===== src/rtl/psoc_audio_pkg.sv =====
// Shared audio-path constants and types, used by the I2S capture and playback blocks
// and by the register file.
package psoc_audio_pkg;

    localparam int unsigned SAMPLE_BITS_DEFAULT = 24;

    typedef enum logic {
        StWaitSync = 1'b0,
        StCapture  = 1'b1
    } rx_state_e;

    localparam logic LEFT  = 1'b0;
    localparam logic RIGHT = 1'b1;

endpackage


===== src/rtl/i2s_rx_if.sv =====
// Stereo frame stream between the I2S receiver and the capture FIFO.
interface i2s_rx_if #(
    parameter int unsigned SAMPLE_BITS = psoc_audio_pkg::SAMPLE_BITS_DEFAULT
);
    logic [2*SAMPLE_BITS-1:0] sample_data;
    logic                     sample_valid;
    logic                     sample_ready;

    modport master (output sample_data, output sample_valid, input sample_ready);
    modport slave  (input sample_data, input sample_valid, output sample_ready);
endinterface


===== src/rtl/i2s_rx_sync.sv =====
// Synchronizes the three asynchronous I2S pins into clk and flags rising SCLK edges.
module i2s_rx_sync #(
    parameter int unsigned SYNC_STAGES = 2
) (
    input  logic clk,
    input  logic rst_n,
    input  logic i2s_sclk,
    input  logic i2s_lrclk,
    input  logic i2s_sdata,
    output logic sclk_rise,
    output logic lrclk_s,
    output logic sdata_s
);
    logic [SYNC_STAGES-1:0] sclk_q, sclk_d, lr_q, lr_d, sd_q, sd_d;
    logic                   sclk_prev_q, sclk_prev_d;

    always_comb begin
        sclk_d      = {sclk_q[SYNC_STAGES-2:0], i2s_sclk};
        lr_d        = {lr_q[SYNC_STAGES-2:0], i2s_lrclk};
        sd_d        = {sd_q[SYNC_STAGES-2:0], i2s_sdata};
        sclk_prev_d = sclk_q[SYNC_STAGES-1];
    end

    always_ff @(posedge clk or negedge rst_n) begin
        if (!rst_n) begin
            sclk_q      <= '0;
            lr_q        <= '0;
            sd_q        <= '0;
            sclk_prev_q <= 1'b0;
        end else begin
            sclk_q      <= sclk_d;
            lr_q        <= lr_d;
            sd_q        <= sd_d;
            sclk_prev_q <= sclk_prev_d;
        end
    end

    assign sclk_rise = sclk_q[SYNC_STAGES-1] & ~sclk_prev_q;
    assign lrclk_s   = lr_q[SYNC_STAGES-1];
    assign sdata_s   = sd_q[SYNC_STAGES-1];
endmodule


===== src/rtl/i2s_rx.sv =====
// I2S slave receiver: deserializes left/right words and emits {left,right} frames on a stream.
// Optional peak meters are built when I2S_RX_PEAK_EN is defined.
module i2s_rx
    import psoc_audio_pkg::*;
#(
    parameter int unsigned SAMPLE_BITS = SAMPLE_BITS_DEFAULT,
    parameter int unsigned SYNC_STAGES = 2
) (
    input  logic             clk,
    input  logic             rst_n,
    input  logic             enable,
    input  logic             i2s_sclk,
    input  logic             i2s_lrclk,
    input  logic             i2s_sdata,
    i2s_rx_if.master         out_if,
    output logic             overflow,
    input  logic             ovf_clr
`ifdef I2S_RX_PEAK_EN
    ,
    output logic [SAMPLE_BITS-1:0] peak_l,
    output logic [SAMPLE_BITS-1:0] peak_r,
    input  logic                   peak_clr
`endif
);
    localparam int unsigned CntW = $clog2(SAMPLE_BITS + 1);
    localparam logic [CntW-1:0] CntMax = CntW'(SAMPLE_BITS);

    logic sclk_rise, lrclk_s, sdata_s;

    i2s_rx_sync #(.SYNC_STAGES(SYNC_STAGES)) u_sync (
        .clk      (clk),
        .rst_n    (rst_n),
        .i2s_sclk (i2s_sclk),
        .i2s_lrclk(i2s_lrclk),
        .i2s_sdata(i2s_sdata),
        .sclk_rise(sclk_rise),
        .lrclk_s  (lrclk_s),
        .sdata_s  (sdata_s)
    );

    rx_state_e                state_q, state_d;
    logic                     lr_prev_q, lr_prev_d, lr_seen_q, lr_seen_d;
    logic [CntW-1:0]          bit_cnt_q, bit_cnt_d;
    logic [SAMPLE_BITS-1:0]   word_q, word_d, left_q, left_d, word_ins, msb_bit;
    logic                     left_ok_q, left_ok_d;
    logic [2*SAMPLE_BITS-1:0] data_q, data_d;
    logic                     valid_q, valid_d, ovf_q, ovf_d;
    logic                     boundary, word_close, frame_done;

    // lr_seen gates the first sample after reset so it cannot fake a slot boundary.
    assign boundary = sclk_rise && lr_seen_q && (lrclk_s != lr_prev_q);
    assign msb_bit  = {sdata_s, {(SAMPLE_BITS-1){1'b0}}};

    always_comb begin
        state_d    = state_q;
        lr_prev_d  = lr_prev_q;
        lr_seen_d  = lr_seen_q;
        bit_cnt_d  = bit_cnt_q;
        word_d     = word_q;
        left_d     = left_q;
        left_ok_d  = left_ok_q;
        word_close = 1'b0;
        frame_done = 1'b0;

        // Word including the bit sampled on this edge; bits past SAMPLE_BITS are dropped.
        word_ins = word_q;
        if (bit_cnt_q != CntMax) word_ins = word_q | (msb_bit >> bit_cnt_q);

        if (sclk_rise) begin
            lr_prev_d = lrclk_s;
            lr_seen_d = 1'b1;
        end

        unique case (state_q)
            StWaitSync: begin
                word_d    = '0;
                bit_cnt_d = '0;
                left_ok_d = 1'b0;
                if (enable && boundary) state_d = StCapture;
            end
            StCapture: begin
                if (!enable) begin
                    state_d   = StWaitSync;
                    word_d    = '0;
                    bit_cnt_d = '0;
                    left_ok_d = 1'b0;
                end else if (boundary) begin
                    word_close = 1'b1;
                    word_d     = '0;
                    bit_cnt_d  = '0;
                    if (lr_prev_q == LEFT) begin
                        left_d    = word_ins;
                        left_ok_d = 1'b1;
                    end else begin
                        frame_done = left_ok_q;
                        left_ok_d  = 1'b0;
                    end
                end else if (sclk_rise) begin
                    word_d = word_ins;
                    if (bit_cnt_q != CntMax) bit_cnt_d = bit_cnt_q + 1'b1;
                end
            end
            default: state_d = StWaitSync;
        endcase
    end

    always_comb begin
        data_d  = data_q;
        valid_d = valid_q;
        ovf_d   = ovf_clr ? 1'b0 : ovf_q;
        if (valid_q && out_if.sample_ready) valid_d = 1'b0;
        if (frame_done) begin
            if (valid_q && !out_if.sample_ready) begin
                ovf_d = 1'b1;
            end else begin
                data_d  = {left_q, word_ins};
                valid_d = 1'b1;
            end
        end
    end

    always_ff @(posedge clk or negedge rst_n) begin
        if (!rst_n) begin
            state_q   <= StWaitSync;
            lr_prev_q <= 1'b0;
            lr_seen_q <= 1'b0;
            bit_cnt_q <= '0;
            word_q    <= '0;
            left_q    <= '0;
            left_ok_q <= 1'b0;
            data_q    <= '0;
            valid_q   <= 1'b0;
            ovf_q     <= 1'b0;
        end else begin
            state_q   <= state_d;
            lr_prev_q <= lr_prev_d;
            lr_seen_q <= lr_seen_d;
            bit_cnt_q <= bit_cnt_d;
            word_q    <= word_d;
            left_q    <= left_d;
            left_ok_q <= left_ok_d;
            data_q    <= data_d;
            valid_q   <= valid_d;
            ovf_q     <= ovf_d;
        end
    end

    assign out_if.sample_data  = data_q;
    assign out_if.sample_valid = valid_q;
    assign overflow            = ovf_q;

`ifdef I2S_RX_PEAK_EN
    logic [SAMPLE_BITS:0]   word_sx, word_mag;
    logic [SAMPLE_BITS-1:0] peak_l_q, peak_l_d, peak_r_q, peak_r_d;

    always_comb begin
        // One extra bit so the most negative word has a representable magnitude.
        word_sx  = {word_ins[SAMPLE_BITS-1], word_ins};
        word_mag = word_sx[SAMPLE_BITS] ? (~word_sx + 1'b1) : word_sx;
        peak_l_d = peak_clr ? '0 : peak_l_q;
        peak_r_d = peak_clr ? '0 : peak_r_q;
        if (word_close) begin
            if (lr_prev_q == LEFT) begin
                if (peak_clr || (word_mag[SAMPLE_BITS-1:0] > peak_l_q))
                    peak_l_d = word_mag[SAMPLE_BITS-1:0];
            end else begin
                if (peak_clr || (word_mag[SAMPLE_BITS-1:0] > peak_r_q))
                    peak_r_d = word_mag[SAMPLE_BITS-1:0];
            end
        end
    end

    always_ff @(posedge clk or negedge rst_n) begin
        if (!rst_n) begin
            peak_l_q <= '0;
            peak_r_q <= '0;
        end else begin
            peak_l_q <= peak_l_d;
            peak_r_q <= peak_r_d;
        end
    end

    assign peak_l = peak_l_q;
    assign peak_r = peak_r_q;
`endif
endmodule

===== src/flat_wrapper.sv =====
// flat-port wrapper written by rule: the top's interface ports become plain ports
module i2s_rx_flat import psoc_audio_pkg::*;
#(
    parameter int unsigned SAMPLE_BITS = SAMPLE_BITS_DEFAULT,
    parameter int unsigned SYNC_STAGES = 2
)
  (clk, rst_n, enable, i2s_sclk, i2s_lrclk, i2s_sdata, overflow, ovf_clr, out_if_sample_data, out_if_sample_valid, out_if_sample_ready);
  i2s_rx_if #(.SAMPLE_BITS(SAMPLE_BITS)) out_if_i ();
  input  logic clk;
  input  logic rst_n;
  input  logic enable;
  input  logic i2s_sclk;
  input  logic i2s_lrclk;
  input  logic i2s_sdata;
  output logic overflow;
  input  logic ovf_clr;
  output wire logic [$bits(out_if_i.sample_data)-1:0] out_if_sample_data;
  output wire logic [$bits(out_if_i.sample_valid)-1:0] out_if_sample_valid;
  input wire logic [$bits(out_if_i.sample_ready)-1:0] out_if_sample_ready;
  assign out_if_sample_data = out_if_i.sample_data;
  assign out_if_sample_valid = out_if_i.sample_valid;
  assign out_if_i.sample_ready = out_if_sample_ready;
  i2s_rx #(.SAMPLE_BITS(SAMPLE_BITS), .SYNC_STAGES(SYNC_STAGES)) u_core (.clk(clk), .rst_n(rst_n), .enable(enable), .i2s_sclk(i2s_sclk), .i2s_lrclk(i2s_lrclk), .i2s_sdata(i2s_sdata), .out_if(out_if_i), .overflow(overflow), .ovf_clr(ovf_clr));
endmodule

===== config.mk =====
export PLATFORM = asap7
export DESIGN_NAME = i2s_rx_flat
export DESIGN_NICKNAME = d
export VERILOG_FILES = /design/src/rtl/psoc_audio_pkg.sv /design/src/rtl/i2s_rx_if.sv /design/src/rtl/i2s_rx_sync.sv /design/src/rtl/i2s_rx.sv /design/src/flat_wrapper.sv
export SDC_FILE = /design/constraint.sdc
export NUM_CORES = 1
export LEC_CHECK = 0
export BUFFER_PORTS_ARGS = -buffer_cell BUFx2_ASAP7_75t_R
export CAP_MARGIN = 20
export CORE_UTILIZATION = 35
export CORNER = WC
export CTS_CLUSTER_DIAMETER = 20
export DETAILED_ROUTE_END_ITERATION = 8
export HOLD_SLACK_MARGIN = 3.0
export PLACE_DENSITY = 0.66
export RECOVER_POWER = 25
export SYNTH_ARGS = -nofsm -noshare
export SYNTH_HDL_FRONTEND = slang
export SYNTH_SLANG_ARGS = --single-unit

===== constraint.sdc =====
# times in ps, capacitances in fF
create_clock -name clk -period 790 [get_ports clk]
set_input_delay 79 -clock clk [delete_from_list [all_inputs] [get_ports clk]]
set_output_delay 79 -clock clk [all_outputs]
set_load 0.5 [all_outputs]

==> results of run 1 <==
-- routing by layer --
metal	vias up	routed length, um	part of all wire (%)	global-route usage (%)
M4	57	90	6.3	1.90
M7	-	0	0	0
M2	2821	522	37	13.1
M1	1823	-	-	-
M6	0	0	0	0
M3	224	766	54	13.4
M5	0	46	3.2	2.44
-- cell families after synthesis --
logic type	after synthesis
XOR/XNOR	3
AO/OA/AOI/OAI	200
buffers and inverters	93
flip-flops	114
other	1
AND/OR/NAND/NOR	63
-- synthesized netlist by cell type, drive strengths merged, types with 2 or more instances --
| library cell | instances | area share, % |
|---|---|---|
| NAND2 | 7 | 0.87 |
| BUF | 31 | 3.9 |
| OR3 | 12 | 1.4 |
| DFFASRHQN | 114 | 56 |
| INV | 62 | 3.5 |
| OR5 | 2 | 0.30 |
| OA21 | 112 | 15 |
| OR4 | 11 | 1.5 |
| OAI21 | 3 | 0.45 |
| NOR2 | 19 | 2.2 |
| XNOR2 | 2 | 0.45 |
| OR2 | 4 | 0.45 |
| AND2 | 3 | 0.34 |
| AND3 | 3 | 0.34 |
| AOI21 | 82 | 12 |
-- critical path, delay by kind of cell (launching register included) --
kind	cells	cell delay, ps
AO/OA/AOI/OAI	2	77
buffers and inverters	1	95
flip-flops	1	95
AND/OR/NAND/NOR	2	217
-- flip-flops by register name, summed over array words and instances (netlist names) --
name,cells
u_core.left_ok_q,1
u_core.lr_seen_q,1
u_core.u_sync.sclk_q,2
u_core.overflow,1
u_core.state_q,1
u_core.bit_cnt_q,5
u_core.out_if.sample_data,48
u_core.u_sync.sclk_prev_q,1
u_core.word_q,24
u_core.left_q,24
u_core.out_if.sample_valid,1
u_core.u_sync.sd_q,2
u_core.lr_prev_q,1
u_core.u_sync.lr_q,2
-- area by class of cell --
type	instances	area, um^2
tie cells	114	4.99
clock inverters	2	0.146
repair buffers	76	5.61
fillers	1037	123
clock buffers	29	5.04
multi-input cells	266	28.3
inverters	62	2.71
flip-flops and latches	114	43.2
well taps	108	3.15
-- power groups by stage --
stage | logic (mW) | registers (mW) | clock network (mW)
finish | 0.0213 | 0.115 | 0.152
global route | 0.0227 | 0.116 | 0.159
floorplan | 0.0167 | 0.117 | 0
global placement | 0.0202 | 0.117 | 0
detailed placement | 0.0205 | 0.118 | 0
CTS | 0.0212 | 0.115 | 0.154
-- worst paths after layout --
check                                                     end                  startpoint
worst max-delay path            u_core.out_if.sample_data[15]  u_core.out_if.sample_valid
worst min-delay path                  u_core.u_sync.sclk_q[0]                    i2s_sclk
worst max register to register  u_core.out_if.sample_data[15]  u_core.out_if.sample_valid
worst min register to register        u_core.u_sync.sclk_q[1]     u_core.u_sync.sclk_q[0]
max in group asynchronous       u_core.out_if.sample_data[45]                       rst_n
min in group asynchronous        u_core.out_if.sample_data[9]                       rst_n
-- placed cells by master, fill, tap and decap left out, drive strengths merged, types with 4 or more instances in the layout --
cell type / n
AOI21: 82
BUF: 105
DFFASRHQN: 114
INV: 64
NAND2: 7
NOR2: 19
OA21: 112
OR2: 4
OR3: 12
OR4: 11
TIEHI: 114
==> flow_metrics.py, run 1 <==
metrics = {
    "global_route": {
        "grt.total_usage_pct": 6.33,
        "overflow": 0,
        "grt_start_max_net_pins": 67,
        "via_count_of_the_first_global_routing_pass": 4718,
        "grt_first_pass_wirelength_um": 2310,
    },
    "timing": {
        "fin_crit_ps": 546,
        "setup_violations": 0,
        "fmaxAchievable_mhz": 1830,
        "final_number_of_hold_violating_endpoints": 0,
        "fraction_of_the_cycle_the_final_worst_path_needs_pct": 69.1,
        "worst_slew_margin_rel_pct": -41.1,
        "tightest_slew_ps": 452,
        "hold_slack_ps": 10.6,
        "final.setup_skew_ps": 6.96,
        "rsz0062_at_grt": "no",
        "layout_setup_ws_ps": 244,
        "fin_tns_setup_ps": 0,
        "final-max-slew-violation-count": 67,
    },
    "logic_synthesis": {
        "postSynth.topFlopCell": "DFFASRHQNx1",
        "synth-xor-area-share_pct": 0.660,
        "syn_inst": 474,
        "combinational_family_with_the_most_area_after_synthesis": "compound AO/OA/AOI/OAI gates",
        "postSynthRegisterBits": 114,
        "simple_logic_cell_fraction_of_the_synthesized_area_pct": 7.86,
        "postSynthAreaPerCell_um2": 0.163,
        "part_of_the_yosys_area_used_for_sequential_elements_pct": 55.9,
        "yosys.cell_types.count": 28,
        "postSynth.asyncResetShare_pct": 100,
        "yosysWarnings": 1,
        "syn_area_um2": 77.3,
        "synthAdderAreaFrac_pct": 0,
        "synth_compound_gate_area_share_pct": 28.1,
    },
    "routing": {
        "post_route_antenna_net_violation_count": 0,
        "route.detailed.wl_per_inst_um": 1.85,
        "first_pass_drt_iterations": 3,
        "via_per_inst": 6.39,
        "drt_first_iter_violations": 129,
        "postRouteWirelength_um": 1430,
        "remaining_drc_errors": 0,
        "via_count": 4925,
    },
    "pwr": {
        "p_int_mw": 0.219,
        "sw_frac_of_total_pct": 23.8,
        "total_power_mw": 0.289,
        "seq_power_share_pct": 39.9,
        "peakVddDrop_uv": 1220,
        "power.share.clock_pct": 52.7,
        "static-leakage-power_nw": 995,
        "power_density_nw_per_um2": 3100,
        "switchingPower_mw": 0.0687,
        "combinationalPowerShare_pct": 7.4,
    },
    "clock_tree": {
        "post_cts.repair.setup_buffers": 0,
        "clock_tree.buffer_depth": 2,
        "insertion_delay_ps": 121,
        "postCtsHoldBufs": 11,
        "cts_buffers": 17,
        "cts_htree_levels": 4,
        "resized_after_cts": 0,
        "cts.sink_count": 114,
        "cts_root_buf": "BUFx4",
        "cts.reportedPaths.clkPinSlew_ps": 20,
        "tritoncts": "done",
    },
    "worst_setup_path": {
        "worstPathCellList": "NOR2x1 -> OR5x1 -> BUFx3 -> OA21x2 -> AOI21x1",
        "regToRegSetupSlack_ps": 244,
        "worst_path_largest_cell_delay_ps": 172,
        "cp_slowest_cell": "OR5x1",
        "timing.critical_path.arrival_ps": 628,
        "worstSetupStartpointType": "flop",
        "path_class": "flop to flop",
        "maximum_fanout_encountered_on_the_critical_timing_path": 25,
        "timing.critical_path.to_type": "flop",
        "rr_worst_depth": 5,
        "worstPathRequired_ps": 872,
    },
    "status": {
        "violations_in_the_final_reports": "max-slew violations",
        "outcome": "complete, but fails checks",
    },
    "die": {
        "core_area_um2": 216,
        "initial_core_util_pct": 35.8,
        "rows": 54,
        "boundaryPins": 58,
        "die_x_um": 16.9,
        "die_height_um": 16.9,
        "die_area_um2": 284,
    },
    "placed_design": {
        "port_buffers": 57,
        "detailedPlacementHpwl_um": 982,
        "place_area_um2": 87.1,
        "routabilityCongestion": 0.538,
        "post-place-cells": 727,
        "pre_cts_slack_ps": 251,
    },
    "cells_and_area": {
        "utilization_of_the_core_after_routing_pct": 43.2,
        "finish.cell_count_without_fillers": 771,
        "final_net_count": 659,
        "area_growth_pct": 20.5,
        "share_of_layout_cells_above_drive_strength_1_pct": 34.8,
        "design_area_um2": 93.2,
        "num_antenna_cells": 0,
    },
    "run": {
        "drv.max_cap_violation_count": 0,
    },
    "worst_hold_path": {
        "worstHoldPathType": "primary input to flop",
        "hold_depth": 3,
    },
}
(Power assumes the default switching activity.)
==> inputs of run 2 (changes only) <==
PLACE_DENSITY = 0.68   (was 0.66)
clock period = 450 ps   (was 790 ps; I/O delays follow)
==> run 2 against run 1 <==
Effect of this change: the flow still finishes with violations (max-slew violations); design area is 2.2% higher; die area did not move; non-clock buffer count up 24; flip-flop and latch count unchanged; first-iteration DRC count is 9.3% lower; critical path depth grew 1; critical endpoint is now u_core.left_q[5]; largest cell class unchanged; largest power group unchanged; highest routed layer unchanged.
==> flow_metrics.py, run 2 (synthesized netlist as in run 1, its figures left out) <==
metrics = {
    "global_route": {
        "overflow": 0,
        "via_count_of_the_first_global_routing_pass": 4925,
        "grt.total_usage_pct": 6.63,
        "grt_first_pass_wirelength_um": 2420,
        "grt_start_max_net_pins": 65,
    },
    "die": {
        "die_area_um2": 284,
        "initial_core_util_pct": 35.8,
        "rows": 54,
        "die_height_um": 16.9,
        "core_area_um2": 216,
        "die_x_um": 16.9,
        "boundaryPins": 58,
    },
    "worst_hold_path": {
        "worstHoldPathType": "primary input to flop",
    },
    "timing": {
        "fin_tns_setup_ps": 0,
        "layout_setup_ws_ps": 37.0,
        "hold_slack_ps": 9.53,
        "tightest_slew_ps": 461,
        "fmaxAchievable_mhz": 2420,
        "rsz0062_at_grt": "no",
        "fraction_of_the_cycle_the_final_worst_path_needs_pct": 91.8,
        "final.setup_skew_ps": 7.01,
        "final-max-slew-violation-count": 65,
        "final_number_of_hold_violating_endpoints": 0,
        "setup_violations": 0,
        "fin_crit_ps": 413,
        "worst_slew_margin_rel_pct": -44.2,
    },
    "pwr": {
        "p_int_mw": 0.387,
        "switchingPower_mw": 0.120,
        "static-leakage-power_nw": 1040,
        "peakVddDrop_uv": 1750,
        "seq_power_share_pct": 39.8,
        "power.share.clock_pct": 52.3,
        "power_density_nw_per_um2": 5340,
        "combinationalPowerShare_pct": 7.9,
        "sw_frac_of_total_pct": 23.7,
    },
    "worst_setup_path": {
        "cp_slowest_cell": "DFFASRHQNx1",
        "worst_path_dominant_cell_family": "buffers and inverters",
        "worstSetupStartpointType": "flop",
        "timing.critical_path.to_type": "flop",
        "timing.critical_path.arrival_ps": 497,
        "maximum_fanout_encountered_on_the_critical_timing_path": 24,
        "path_class": "flop to flop",
        "worstPathRequired_ps": 534,
        "worst_path_largest_cell_delay_ps": 94,
        "worstPathCellList": "BUFx2 -> INVx1 -> OR3x1 -> BUFx2 -> OA21x2 -> AOI21x1",
        "timing.critical_path.buf_inv": 3,
        "timing.critical_path.mode_cell": "BUFx2",
    },
    "cells_and_area": {
        "area_growth_pct": 23.2,
        "finish.cell_count_without_fillers": 794,
        "largest_register_ffs": 48,
        "num_antenna_cells": 0,
        "share_of_layout_cells_above_drive_strength_1_pct": 37.0,
        "design_area_um2": 95.2,
        "final_net_count": 683,
        "most-common-layout-cells": "DFFASRHQNx1 (114), TIEHIx1 (114), OA21x2 (112)",
    },
    "clock_tree": {
        "insertion_delay_ps": 122,
        "cts.reportedPaths.clkPinSlew_ps": 20,
        "clock_tree.buffer_depth": 2,
        "cts.sink_count": 114,
        "cts_root_buf": "BUFx4",
        "cts_htree_levels": 4,
        "cts_buffers": 17,
        "tritoncts": "done",
    },
    "status": {
        "outcome": "complete, but fails checks",
        "violations_in_the_final_reports": "max-slew violations",
    },
    "routing": {
        "drt_first_iter_violations": 117,
        "via_per_inst": 6.39,
        "m3_length_um": 784,
        "postRouteWirelength_um": 1450,
        "post_route_antenna_net_violation_count": 0,
        "first_pass_drt_iterations": 3,
        "route.detailed.wl_per_inst_um": 1.83,
        "detailroute.wirelength.m4_um": 113,
        "via_count": 5072,
        "drt-m2-wl_um": 514,
        "remaining_drc_errors": 0,
    },
    "placed_design": {
        "port_buffers": 57,
        "post-place-cells": 740,
        "place_area_um2": 88.5,
        "pre_cts_slack_ps": 43.1,
        "routabilityCongestion": 0.553,
        "detailedPlacementHpwl_um": 1010,
    },
    "run": {
        "drv.max_cap_violation_count": 0,
    },
}
-- run 2: cell type report --
type,count,area [um^2]
Inverter,62,2.71
Clock inverter,2,0.146
Multi-Input combinational cell,266,28.3
Clock buffer,28,5.00
Tap cell,108,3.15
Sequential cell,114,43.2
Fill cell,1068,120
Tie cell,114,4.99
Timing Repair Buffer,100,7.74
-- run 2: worst paths after layout --
path / startpoint / slack (ps) / cells after the start / to
setup / recovery: u_core.lr_prev_q / 37 / 6 / u_core.left_q[5]
hold / removal: out_if_sample_ready / 10 / 5 / u_core.out_if.sample_valid
setup reg to reg: u_core.lr_prev_q / 37 / 6 / u_core.left_q[5]
hold reg to reg: u_core.u_sync.lr_q[0] / 62 / 1 / u_core.u_sync.lr_q[1]
max in group asynchronous: rst_n / 205 / 5 / u_core.left_q[19]
min in group asynchronous: rst_n / 45 / 5 / u_core.word_q[9]
-- run 2: per-layer routing --
layer | vias to the layer above | global-route usage (%) | part of all wire (%)
M5 | 0 | 1.95 | 2.8
M4 | 51 | 2.27 | 7.8
M7 | - | 0 | 0
M6 | 0 | 0 | 0
M2 | 2889 | 14.0 | 35
M3 | 263 | 14.1 | 54
M1 | 1869 | - | -
-- run 2: power groups by stage --
| stage | clock (mW) | sequential, mW | combinational, mW |
|---|---|---|---|
| 6_report | 0.266 | 0.202 | 0.0401 |
| 3_3_place_gp | 0 | 0.206 | 0.0368 |
| 3_5_place_dp | 0 | 0.206 | 0.0375 |
| 5_1_grt | 0.279 | 0.203 | 0.0427 |
| 2_1_floorplan | 0 | 0.205 | 0.0289 |
| 4_1_cts | 0.269 | 0.202 | 0.0403 |
-- run 2: per-stage QoR --
stage | utilization (%) | power, mW
floorplan | - | 0.234
global placement | 41.0 | 0.243
detailed placement | 41.0 | 0.243
CTS | 44.2 | 0.511
global route | 44.1 | 0.524
finish | 44.1 | 0.508
-- run 2: timing repair --
item	in CTS	in global routing
setup buffers	0	0
hold endpoints to repair	70	11
endpoints found under the setup margin	0	0
hold buffers	23	1
-- run 2: worst register-to-register path, stage by stage, from the launching register on --
cell	delay, ps
DFFASRHQNx1	94
BUFx2	45
INVx1	15
OR3x1	55
BUFx2	81
OA21x2	65
AOI21x1	20
